--- src/rtl/gray_packer_pkg.sv ---
// Shared constants, FIFO entry type and luma helper
// for the gray pixel packer.
package gray_packer_pkg;

  localparam int PIX_W      = 24;
  localparam int WORD_W     = 32;
  localparam int LANES      = 4;
  localparam int LUMA_R     = 77;
  localparam int LUMA_G     = 150;
  localparam int LUMA_B     = 29;
  localparam int LUMA_SHIFT = 8;

  typedef struct packed {
    logic              sof;
    logic              eol;
    logic [WORD_W-1:0] data;
  } fifo_entry_t;

  // 16 bits is exact: 255 * (77+150+29) = 65280
  function automatic logic [7:0] luma(
    input logic [PIX_W-1:0] p
  );
    logic [15:0] s;
    s = 16'(LUMA_R) * 16'(p[23:16])
      + 16'(LUMA_G) * 16'(p[15:8])
      + 16'(LUMA_B) * 16'(p[7:0]);
    return 8'(s >> LUMA_SHIFT);
  endfunction

endpackage

--- src/rtl/gray_pixel_packer_if.sv ---
// Pixel-in / packed-word-out bundle of the packer.
// master = packer side, slave = pattern gen + consumer.
interface gray_pixel_packer_if;
  import gray_packer_pkg::*;

  logic              VideoReady;
  logic [PIX_W-1:0]  video;
  logic [WORD_W-1:0] OutData;
  logic              OutSOF;
  logic              OutEOL;
  logic              OutValid;
  logic              OutReady;

  modport master (
    output VideoReady,
    input  video,
    output OutData,
    output OutSOF,
    output OutEOL,
    output OutValid,
    input  OutReady
  );

  modport slave (
    input  VideoReady,
    output video,
    input  OutData,
    input  OutSOF,
    input  OutEOL,
    input  OutValid,
    output OutReady
  );

endinterface

--- src/rtl/gray_word_fifo.sv ---
// First-word-fall-through FIFO, power-of-two depth,
// with occupancy count.
module gray_word_fifo #(
  parameter int WIDTH = 34,
  parameter int DEPTH = 8,
  localparam int AW   = $clog2(DEPTH),
  localparam int CW   = AW + 1
) (
  input  logic             clk,
  input  logic             rst_n,
  input  logic             push_i,
  input  logic [WIDTH-1:0] din_i,
  input  logic             pop_i,
  output logic [WIDTH-1:0] dout_o,
  output logic             valid_o,
  output logic [CW-1:0]    count_o
);

  logic [WIDTH-1:0] mem_q [DEPTH];
  logic [AW-1:0]    wr_q;
  logic [AW-1:0]    rd_q;
  logic [CW-1:0]    cnt_q;
  logic [CW-1:0]    cnt_d;
  logic             do_push;
  logic             do_pop;

  assign do_push = push_i && (cnt_q != CW'(DEPTH));
  assign do_pop  = pop_i && (cnt_q != '0);

  always_comb begin
    cnt_d = cnt_q;
    unique case (1'b1)
      do_push && !do_pop: cnt_d = cnt_q + CW'(1);
      do_pop && !do_push: cnt_d = cnt_q - CW'(1);
      default:            cnt_d = cnt_q;
    endcase
  end

  always_ff @(posedge clk or negedge rst_n) begin
    if (!rst_n) begin
      for (int i = 0; i < DEPTH; i++)
        mem_q[i] <= '0;
      wr_q  <= '0;
      rd_q  <= '0;
      cnt_q <= '0;
    end else begin
      if (do_push) begin
        mem_q[wr_q] <= din_i;
        wr_q        <= wr_q + AW'(1);
      end
      if (do_pop)
        rd_q <= rd_q + AW'(1);
      cnt_q <= cnt_d;
    end
  end

  assign dout_o  = mem_q[rd_q];
  assign valid_o = (cnt_q != '0);
  assign count_o = cnt_q;

endmodule

--- src/rtl/gray_pixel_packer.sv ---
// RGB -> luma, four pixels per 32-bit word, SOF/EOL tags.
// GRAY_PACKER_FRAMECOUNT_EN enables the frame counter.
module gray_pixel_packer
  import gray_packer_pkg::*;
#(
  parameter int H_ACTIVE   = 800,
  parameter int V_ACTIVE   = 600,
  parameter int FIFO_DEPTH = 8
) (
  input  logic                clk,
  input  logic                rst_n,
  input  logic                Enable,
  gray_pixel_packer_if.master bus,
  output logic [15:0]         FrameCount
);

  localparam int XW = (H_ACTIVE > 1) ? $clog2(H_ACTIVE) : 1;
  localparam int YW = (V_ACTIVE > 1) ? $clog2(V_ACTIVE) : 1;
  localparam int CW = $clog2(FIFO_DEPTH) + 1;

  logic [1:0]    lane_q, lane_d;
  logic [XW-1:0] x_q, x_d;
  logic [YW-1:0] y_q, y_d;
  logic [23:0]   pack_q, pack_d;
  logic          run_q;
  logic [7:0]    luma_v;
  logic          accept;
  logic          push;
  logic          pop;
  logic          last_x;
  logic          last_y;
  logic [CW-1:0] fifo_cnt;
  logic          fifo_valid;
  fifo_entry_t   in_e;
  fifo_entry_t   head_e;

  // run_q keeps VideoReady low while reset is applied
  assign bus.VideoReady = Enable & run_q
    & ((lane_q != 2'd3) | (fifo_cnt < CW'(FIFO_DEPTH)));

  assign accept = bus.VideoReady;
  assign luma_v = luma(bus.video);
  assign last_x = (x_q == XW'(H_ACTIVE - 1));
  assign last_y = (y_q == YW'(V_ACTIVE - 1));
  assign push   = accept && (lane_q == 2'd3);
  assign pop    = bus.OutValid && bus.OutReady;

  assign in_e.sof  = (y_q == '0) && (x_q == XW'(3));
  assign in_e.eol  = last_x;
  assign in_e.data = {luma_v, pack_q};

  always_comb begin
    lane_d = lane_q;
    x_d    = x_q;
    y_d    = y_q;
    pack_d = pack_q;
    if (accept) begin
      lane_d = lane_q + 2'd1;
      unique case (1'b1)
        lane_q == 2'd0: pack_d[7:0]   = luma_v;
        lane_q == 2'd1: pack_d[15:8]  = luma_v;
        lane_q == 2'd2: pack_d[23:16] = luma_v;
        default:        pack_d        = pack_q;
      endcase
      if (last_x) begin
        x_d = '0;
        y_d = last_y ? '0 : y_q + YW'(1);
      end else begin
        x_d = x_q + XW'(1);
      end
    end
  end

  always_ff @(posedge clk or negedge rst_n) begin
    if (!rst_n) begin
      lane_q <= '0;
      x_q    <= '0;
      y_q    <= '0;
      pack_q <= '0;
      run_q  <= 1'b0;
    end else begin
      lane_q <= lane_d;
      x_q    <= x_d;
      y_q    <= y_d;
      pack_q <= pack_d;
      run_q  <= 1'b1;
    end
  end

  gray_word_fifo #(
    .WIDTH($bits(fifo_entry_t)),
    .DEPTH(FIFO_DEPTH)
  ) u_fifo (
    .clk    (clk),
    .rst_n  (rst_n),
    .push_i (push),
    .din_i  (in_e),
    .pop_i  (pop),
    .dout_o (head_e),
    .valid_o(fifo_valid),
    .count_o(fifo_cnt)
  );

  assign bus.OutValid = fifo_valid;
  assign bus.OutData  = head_e.data;
  assign bus.OutSOF   = head_e.sof;
  assign bus.OutEOL   = head_e.eol;

`ifdef GRAY_PACKER_FRAMECOUNT_EN
  logic [15:0] fc_q, fc_d;

  always_comb begin
    fc_d = fc_q;
    if (push && last_x && last_y)
      fc_d = fc_q + 16'd1;
  end

  always_ff @(posedge clk or negedge rst_n) begin
    if (!rst_n) fc_q <= '0;
    else        fc_q <= fc_d;
  end

  assign FrameCount = fc_q;
`else
  assign FrameCount = 16'd0;
`endif

endmodule
--- src/flat_wrapper.sv ---
// flat-port wrapper written by rule: the top's interface ports become plain ports
module gray_pixel_packer_flat import gray_packer_pkg::*;
#(
  parameter int H_ACTIVE   = 800,
  parameter int V_ACTIVE   = 600,
  parameter int FIFO_DEPTH = 8
)
  (clk, rst_n, Enable, FrameCount, bus_VideoReady, bus_video, bus_OutData, bus_OutSOF, bus_OutEOL, bus_OutValid, bus_OutReady);
  gray_pixel_packer_if bus_i ();
  input  logic clk;
  input  logic rst_n;
  input  logic Enable;
  output logic [15:0] FrameCount;
  output wire logic [$bits(bus_i.VideoReady)-1:0] bus_VideoReady;
  input wire logic [$bits(bus_i.video)-1:0] bus_video;
  output wire logic [$bits(bus_i.OutData)-1:0] bus_OutData;
  output wire logic [$bits(bus_i.OutSOF)-1:0] bus_OutSOF;
  output wire logic [$bits(bus_i.OutEOL)-1:0] bus_OutEOL;
  output wire logic [$bits(bus_i.OutValid)-1:0] bus_OutValid;
  input wire logic [$bits(bus_i.OutReady)-1:0] bus_OutReady;
  assign bus_VideoReady = bus_i.VideoReady;
  assign bus_i.video = bus_video;
  assign bus_OutData = bus_i.OutData;
  assign bus_OutSOF = bus_i.OutSOF;
  assign bus_OutEOL = bus_i.OutEOL;
  assign bus_OutValid = bus_i.OutValid;
  assign bus_i.OutReady = bus_OutReady;
  gray_pixel_packer #(.H_ACTIVE(H_ACTIVE), .V_ACTIVE(V_ACTIVE), .FIFO_DEPTH(FIFO_DEPTH)) u_core (.clk(clk), .rst_n(rst_n), .Enable(Enable), .bus(bus_i), .FrameCount(FrameCount));
endmodule
--- config.mk ---
export PLATFORM = ihp-sg13g2
export DESIGN_NAME = gray_pixel_packer_flat
export DESIGN_NICKNAME = d
export VERILOG_FILES = /design/src/rtl/gray_packer_pkg.sv /design/src/rtl/gray_pixel_packer_if.sv /design/src/rtl/gray_word_fifo.sv /design/src/rtl/gray_pixel_packer.sv /design/src/flat_wrapper.sv
export SDC_FILE = /design/constraint.sdc
export NUM_CORES = 1
export LEC_CHECK = 0
export ABC_AREA = 1
export CORE_ASPECT_RATIO = 0.7
export CORE_MARGIN = 20
export CORE_UTILIZATION = 57
export CTS_CLUSTER_SIZE = 4
export DETAILED_ROUTE_END_ITERATION = 8
export DONT_BUFFER_PORTS = 1
export HOLD_SLACK_MARGIN = 0.02
export PLACE_DENSITY = 0.78
export SLEW_MARGIN = 30
export SYNTH_ARGS = -nofsm -noshare
export SYNTH_HDL_FRONTEND = slang
export SYNTH_SLANG_ARGS = --single-unit
--- constraint.sdc ---
create_clock -name clk -period 3.35 [get_ports clk]
set_clock_uncertainty 0.15 [all_clocks]
set_input_delay 0.5025 -clock clk [delete_from_list [all_inputs] [get_ports clk]]
set_output_delay 0.5025 -clock clk [all_outputs]
set_load 0.02 [all_outputs]
### Word level (Yosys, flattened, before mapping)

Index checks and enable logic that the tools add are counted.

* output and inout bits: 52
* input port bits: 28
* register bits: 329
* word-level logic and storage cells: 74

* reductions and logical operators: 18
* multipliers: 3
* $lt $le $gt $ge: 4
* bitwise gates (word level): 5
* multiplexer cells: 9
* eq/ne operators: 8
* add/subtract/negate cells: 9

Operator list (count)
* bitwise mux 272 bit: 1
* binary-select mux 34 bit (select 3 bit): 1
* demux 34 bit (select 3 bit): 1
* 2-to-1 mux 34 bit: 3
* multiplier 7 x 8 -> 15 bit (first input constant): 2
* adder 10 x 1 -> 10 bit (second input constant): 2
* equality test 10 bit (second input constant): 2
* 2-to-1 mux 10 bit: 2
* adder 15 x 16 -> 16 bit: 1
* adder 16 x 13 -> 16 bit: 1
* multiplier 5 x 8 -> 13 bit (first input constant): 1
* equality test 10 x 2 -> 1 bit (second input constant): 1
* zero test 10 bit: 1
* greater-or-equal comparator 4 bit (second input constant): 2
* logical AND 1 bit: 8
* inverter 3 -> 4 bit: 2
* case mux 4 bit (2 select lines): 1
* AND reduction 2 bit: 4
* adder 3 x 1 -> 3 bit (second input constant): 2
* adder 4 x 1 -> 4 bit (second input constant): 1
* equality test 2 bit (second input constant): 2
* less-than comparator 4 x 1 -> 1 bit (second input constant): 1
* less-than comparator 4 bit (second input constant): 1
* inequality test 4 bit (second input constant): 1
* 10 further kinds: 12

### Depth between registers and ports, before layout

Gate-level depths: netlist of the first run.

* word-level depth: 8
* depth in mapped cells: 41
* depth with buffers taken out: 38

### By module

From an unflattened synthesis of the first run, not the netlist that was laid out.

* cell total of the unflattened synthesis: 2231
* area total of the unflattened synthesis: 33838.4 µm²

Modules (own cells, without submodules)
* gray_word_fifo: cells each 1401, seq. area each 13814.8 µm², instances 1, area an instance 23924.8 µm²
* gray_pixel_packer: cells each 830, seq. area each 2302.5 µm², instances 1, area an instance 9913.7 µm²

### Worst setup path after synthesis of the first run

OpenSTA, ideal clock, no wires.

* kind: input port to flip-flop
* start point: in bus_video[15]
* end point: reg u_core.u_fifo.mem_q[201] in the netlist's numbering
* path slack: 0.115 ns
* cell stages on the path: 29
* data required time: 3.082 ns
* buffers on the path: 3
* setup time: 0.118 ns
* data arrival time: 2.968 ns
* path through: buf_4 -> nand2_2 -> a21oi_1 -> nand2b_1 -> xor2_1 -> xor2_1 -> inv_1 -> nand2_1 -> nor2b_2 -> inv_1 -> nor2_1 -> inv_1 -> o21ai_1 -> xor2_1 -> xnor2_1 -> a21o_1 -> xor2_1 -> xor2_1 -> xnor2_1 -> nand3_1 -> buf_4 -> nand2_2 -> nand3_1 -> nand2_2 -> nand2_2 -> nand2_2 -> buf_8 -> nand2_2 -> nand2_1

* cells in the longest elaborated chain, start to end: 4

Ends and longest elaborated chain
* start, declared: line flat_wrapper.sv:15 `input wire logic [$bits(bus_i.video)-1:0] bus_video;`
* multiplier 7 x 8 -> 15 bit: line gray_packer_pkg.sv:25 `+ 16'(LUMA_G) * 16'(p[15:8])`
* adder 15 x 16 -> 16 bit: line gray_packer_pkg.sv:25
* adder 16 x 13 -> 16 bit: line gray_packer_pkg.sv:26 `+ 16'(LUMA_B) * 16'(p[7:0]);`
* bitwise mux 272 bit: line gray_word_fifo.sv:48 `mem_q[wr_q] <= din_i;`
* end signal, assigned by index: line gray_word_fifo.sv:48
* end, declared: line gray_word_fifo.sv:19 `logic [WIDTH-1:0] mem_q [DEPTH];`

No other way between the ends.
A chain may end at the register's enable or synchronous reset.

### Worst setup path in the final report of the first run

* start point: in bus_video[13]
* end point: reg u_core.u_fifo.mem_q[269] in the netlist's numbering

Same word-level chain as after synthesis.

==> results of run 1 <==
per-stage QoR:
stage | std cells | util [%] | area [um^2] | setup TNS, ps
finish | 2392 | 68.73 | 38840 | 0
global route | 2392 | 68.73 | 38840 | -3363
CTS | 2363 | 68.05 | 38460 | 0
floorplan | 2214 | - | 33170 | 0
detailed placement | 2248 | 58.96 | 33320 | -2860
global placement | 2248 | 58.96 | 33320 | 0
power breakdown:
part           total [uW]  switching (uW)  internal, uW
registers            7700             497          7200
clock network        6570            1690          4870
logic                7120            4430          2690
worst reg2reg max path, stage delays in order (launching register included):
cell and delay (ps):
dfrbpq_1 170, nand2_1 110, a21oi_1 110, inv_1 100
nor2_1 250, inv_1 100, nor2_1 220, nand2_1 320
buf_1 300, buf_1 210, buf_1 180, o21ai_1 110
cell type report:
cell class / count / area share [%]
tie cells: 17 / 0.3177
multi-input cells: 1512 / 37.39
repair buffers: 233 / 4.835
flip-flops and latches: 329 / 41.50
clock buffers: 113 / 13.20
clock inverters: 2 / 0.03270
inverters: 186 / 2.728
timing repair:
item,CTS,global route
setup endpoints to repair,0,52
resized for setup,0,39
setup buffers,0,30
cell families after synthesis:
| family | after synthesis | synth area share [%] |
|---|---|---|
| buffers and inverters | 356 | 7.569 |
| other | 2 | 0.04391 |
| flip-flops | 329 | 48.76 |
| AO/OA/AOI/OAI | 519 | 15.70 |
| XOR/XNOR | 150 | 6.587 |
| multiplexers | 28 | 1.537 |
| AND/OR/NAND/NOR | 815 | 19.81 |
worst min-delay path by stage:
stage	end	cells past startpoint
global route	u_core.u_fifo.mem_q[245]	2
global placement	u_core.u_fifo.mem_q[257]	2
floorplan	u_core.x_q[9]	1
finish	u_core.u_fifo.mem_q[83]	2
CTS	u_core.u_fifo.mem_q[91]	2
detailed placement	u_core.u_fifo.mem_q[253]	2
per-layer routing:
| layer | vias to the layer above | wire length [um] |
|---|---|---|
| Metal5 | - | 93 |
| Metal1 | 7832 | - |
| Metal4 | 13 | 2776 |
| Metal3 | 505 | 31820 |
| Metal2 | 7463 | 33780 |
registers in the layout (all words and copies together), names as in the netlist:
name and count:
u_core.u_fifo.wr_q 3, u_core.u_fifo.mem_q 272, u_core.lane_q 2, u_core.run_q 1
u_core.pack_q 24, u_core.y_q 10, u_core.u_fifo.rd_q 3, u_core.u_fifo.count_o 4
u_core.x_q 10
placed cells by master, fill, tap and decap left out, drive strengths merged:
cell type | synthesis | routed
nand2 | 409 | 409
a221oi | 60 | 60
or2 | 1 | 1
and2 | 12 | 12
a21oi | 166 | 166
xor2 | 43 | 43
a21o | 20 | 20
and3 | 1 | 1
xnor2 | 107 | 107
buf | 170 | 346
nand2b | 53 | 53
nor3 | 14 | 14
nand4 | 6 | 6
dfrbpq | 329 | 329
tielo | 1 | 16
a22oi | 30 | 30
tiehi | 1 | 1
nor2b | 32 | 32
nand3 | 97 | 97
o21ai | 243 | 243
nor4 | 5 | 5
nor2 | 182 | 182
nand3b | 3 | 3
inv | 186 | 188
mux2 | 28 | 28
==> impl_metrics.toml, run 1 <==
[setup_path]
cp_data_required_time_ps = 3390
start_kind = "input port"
endpoint = "u_core.u_fifo.mem_q[269]"
r2r.worst_path.cells = 11
cpMaxStageDelayCell = "xor2_1"
r2r-start = "u_core.run_q"
rr_endpoint = "u_core.u_fifo.mem_q[72]"
cp_max_fo = 9
r2r_setup_slack_ps = 890
max_stage_delay_ps = 190
crit_top_cell = "nand2_2"
crit_arrival_ps = 3210
crit_type = "in2reg"
critPathCaptureType = "flip-flop"
cp-startpoint = "bus_video[13]"
path_delay_family = "XOR/XNOR gates"
cp.depth = 28
path_buf_inv = 5

[synthesis]
synth.cells.most_frequent = "nand2_1 (368), dfrbpq_1 (329), o21ai_1 (243)"
yosys-top-cells-area = "dfrbpq_1 (49%), nand2_1 (8.1%), o21ai_1 (6.7%)"
ys_ff_latch = 329
yosysTopAreaCellShare_pct = 48.76
avgSynthCellArea_um2 = 15.03
synthFlopType = "dfrbpq_1"
ys_warn_count = 1
syn_inst = 2199
ys_seq_area_share_pct = 48.76
synthesis.area_um2 = 33060
synth_top_area_cell = "dfrbpq_1"
synth.distinct_cells = 35
yosysMostFrequentCell = "nand2_1"

[cts]
ctsHoldBuffers = 0
clkTransAtPathRegs_ps = 20
cts-root-buf = "buf_16"
htree_levels = 4
clockBufferDepth = 3
cts_tree = "built"
cts.sinks = 329
clk_latency_ps = 320
cts_buffers = 100

[cells_and_area]
multi_input_area_um2 = 14520
seqCellArea_um2 = 16120
fillCellCount = 2458
syn_to_final_growth_pct = 17.50
drive_gt1_share_pct = 9.950
num_antenna_cells = 0
fin_nets = 2407

[global_route]
metal2_usage_pct = 26.76
grt_pass1_wl_um = 107300
metal3_usage_pct = 18.76
grt_pass1_vias = 15774
antenna_found_initial = 0
grt_overflow = 0
grt_usage_pct = 11.22
gr-usage-metal4_pct = 0.05438
grt_max_degree = 330
busiest_layer = "Metal2"

[drt]
drt_pass1_iterations = 6
ant_nets = 0
vias_per_cell = 6.611
drc = 0
vias = 15813
drt_iter0_drc = 972
wl_per_cell_um = 28.63
wl_um = 68470

[timing]
fin_hold_ws_ps = 135.6
drv_slew = 0
worst_pin_slew_ps = 763.4
post-route-period-util_pct = 94.54
rsz0062_at_grt = "yes"
setup_viol_count_final = 0
finalHoldViolations = 0
min_period_ps = 3167
fmaxAchievable_mhz = 315.8
drv_fanout = 1
fin_ws_ps = 183.0
relSlewSlack_pct = 69.56

[outcome]
violations = "max-fanout violations"
status = "finished with violations"

[placement]
portBuffers = 0
place.gp.congestion = 0.4791
place_ws_ps = -102.8
dp_hpwl_um = 46040

[worst_hold_path]
hp-start = "u_core.u_fifo.mem_q[83]"
hold_path.class = "reg2reg"

[floorplanning]
rows = 52
initial_core_util_pct = 58.49
die_w_um = 327.8
die_h_um = 241.5
die-area_um2 = 79170
tapCellCount = 0
core_um2 = 56510
ios = 80

[power_and_ir_drop]
power_density_nw_per_um2 = 550.6
finalPower_uw = 21380
p_leak_uw = 1.434
peakVddDrop_mv = 16.22

[run]
drv_cap = 0
(Power assumes the default switching activity.)
==> run 2, diff against run 1 <==
- CELL_PAD_IN_SITES_DETAIL_PLACEMENT: not set -> 1
- CELL_PAD_IN_SITES_GLOBAL_PLACEMENT: not set -> 2
- CORE_UTILIZATION: 57 -> 38
- PLACE_DENSITY: 0.78 -> not set
- PLACE_DENSITY_LB_ADDON: not set -> 0.1
==> impl_metrics.toml, run 2 (synthesis results as in run 1) <==
[cts]
cts_tree = "built"
cts-root-buf = "buf_16"
ctsHoldBuffers = 0
htree_levels = 4
clockBufferDepth = 3
cts_buffers = 100
clkTransAtPathRegs_ps = 20
cts.sinks = 329
clk_latency_ps = 330

[drt]
drc = 0
wl_um = 76890
ant_nets = 0
drt_pass1_iterations = 5
vias = 15500
vias_per_cell = 6.222
drt_iter0_drc = 550
wl_per_cell_um = 30.87

[worst_hold_path]
hold_path.class = "reg2reg"

[power_and_ir_drop]
clkPwrFrac_pct = 29.6
peakVddDrop_mv = 16.92
seq_power_share_pct = 34.4
power_density_nw_per_um2 = 561.5
internal-power_uw = 15430
finalPower_uw = 22300
p_leak_uw = 2.903
p_comb_share_pct = 35.9
switching_share_pct = 30.79
p_switching_uw = 6867

[setup_path]
cpMaxStageDelayCell = "xor2_1"
crit_type = "in2reg"
cp_max_fo = 9
start_kind = "input port"
path_delay_family = "simple AND/OR/NAND/NOR gates"
cp_data_required_time_ps = 3400
path_buf_inv = 4
crit_top_cell = "nand2_2"
critPathCaptureType = "flip-flop"
crit_arrival_ps = 3370
max_stage_delay_ps = 180

[floorplanning]
core_um2 = 85230
die_w_um = 392.5
tapCellCount = 0
die_h_um = 286.8
ios = 80
die-area_um2 = 112600
initial_core_util_pct = 38.78
rows = 64

[timing]
worst_pin_slew_ps = 814.5
post-route-period-util_pct = 99.15
rsz0062_at_grt = "yes"
finalHoldViolations = 0
setup_viol_count_final = 0
drv_slew = 0
setup_tns_ps = 0
relSlewSlack_pct = 67.52
min_period_ps = 3322
fmaxAchievable_mhz = 301.1
fin_ws_ps = 28.34
drv_fanout = 1

[global_route]
grt_pass1_wl_um = 118800
antenna_found_initial = 0
grt_pass1_vias = 17126
grt_max_degree = 330
grt_usage_pct = 8.881
grt_overflow = 0

[cells_and_area]
drive_gt1_share_pct = 10.48
layout_commonest_cell = "nand2_1"
top_register = "u_core.u_fifo.mem_q"
fin_nets = 2506
fillCellCount = 5739
fin_area_um2 = 39720
largest_register_ffs = 272
syn_to_final_growth_pct = 20.14
num_antenna_cells = 0
top_regs = "u_core.u_fifo.mem_q (272), u_core.pack_q (24)"
final_cell_mix = "nand2_1 (349), dfrbpq_1 (329), buf_1 (288)"

[placement]
portBuffers = 0
dp_hpwl_um = 55210
place.gp.congestion = 0.4807
placed_cell_area_um2 = 34050
place_ws_ps = -349.3

[outcome]
status = "finished with violations"
violations = "max-fanout violations"

[run]
drv_cap = 0
run 2: cell types whose count changed in the layout (fill, tap and decap cells not counted), sizes merged:
cell | previous run | this run
buf | 346 | 445
run 2: stage by stage:
step / instances / util [%] / hold WS [ps]
2_1_floorplan: 2214 / - / 115.0
3_3_place_gp: 2344 / 39.94 / 125.7
3_5_place_dp: 2345 / 39.95 / 130.7
4_1_cts: 2466 / 46.03 / 136.5
5_1_grt: 2491 / 46.60 / 151.2
6_report: 2491 / 46.60 / 134.0
run 2: worst min-delay path, delay by kind of cell, from the launching register on:
kind,cells,cell delay [ps]
simple gates,1,40
compound gates,1,40
flops,1,170
run 2: path summary, 6_finish.rpt:
kind	startpoint	to	slack [ps]	cells past startpoint
max in group asynchronous	rst_n	u_core.u_fifo.mem_q[114]	2280	0
min in group asynchronous	rst_n	u_core.y_q[6]	170	0
worst max register to register	u_core.run_q	u_core.u_fifo.mem_q[266]	830	10
worst min-delay path	u_core.u_fifo.mem_q[258]	u_core.u_fifo.mem_q[258]	130	2
worst max-delay path	bus_video[8]	u_core.u_fifo.mem_q[31]	30	32
worst min register to register	u_core.u_fifo.mem_q[258]	u_core.u_fifo.mem_q[258]	130	2
run 2: timing repair:
item                       CTS  global route
setup buffers                6            26
pin swaps                    1            50
cloned                       0             0
resized for setup            1            57
setup endpoints to repair    3            66
run 2: area by class of cell:
cell class              instances  area, um^2  share of cell area, %
multi-input cells            1512       14560                  36.67
tie cells                      17       123.4                 0.3107
clock inverters                 2       12.70                0.03198
inverters                     186        1038                  2.613
clock buffers                 113        5126                  12.91
flip-flops and latches        329       16120                  40.58
repair buffers                332        2734                  6.885
run 2: power groups by stage:
stage / combinational [uW] / clock, uW / sequential [uW]
finish: 8020 / 6610 / 7670
global route: 8930 / 6820 / 7780
CTS: 7210 / 6640 / 7690
detailed placement: 7150 / 0 / 7710
global placement: 7010 / 0 / 7690
floorplan: 4430 / 0 / 7520
run 2: layer usage:
layer	up-vias	global-route usage [%]	routed length [um]
Metal3	73	16.64	39180
Metal1	8020	-	-
Metal4	2	0.03785	350
Metal2	7405	19.01	37320
Metal5	-	0	39
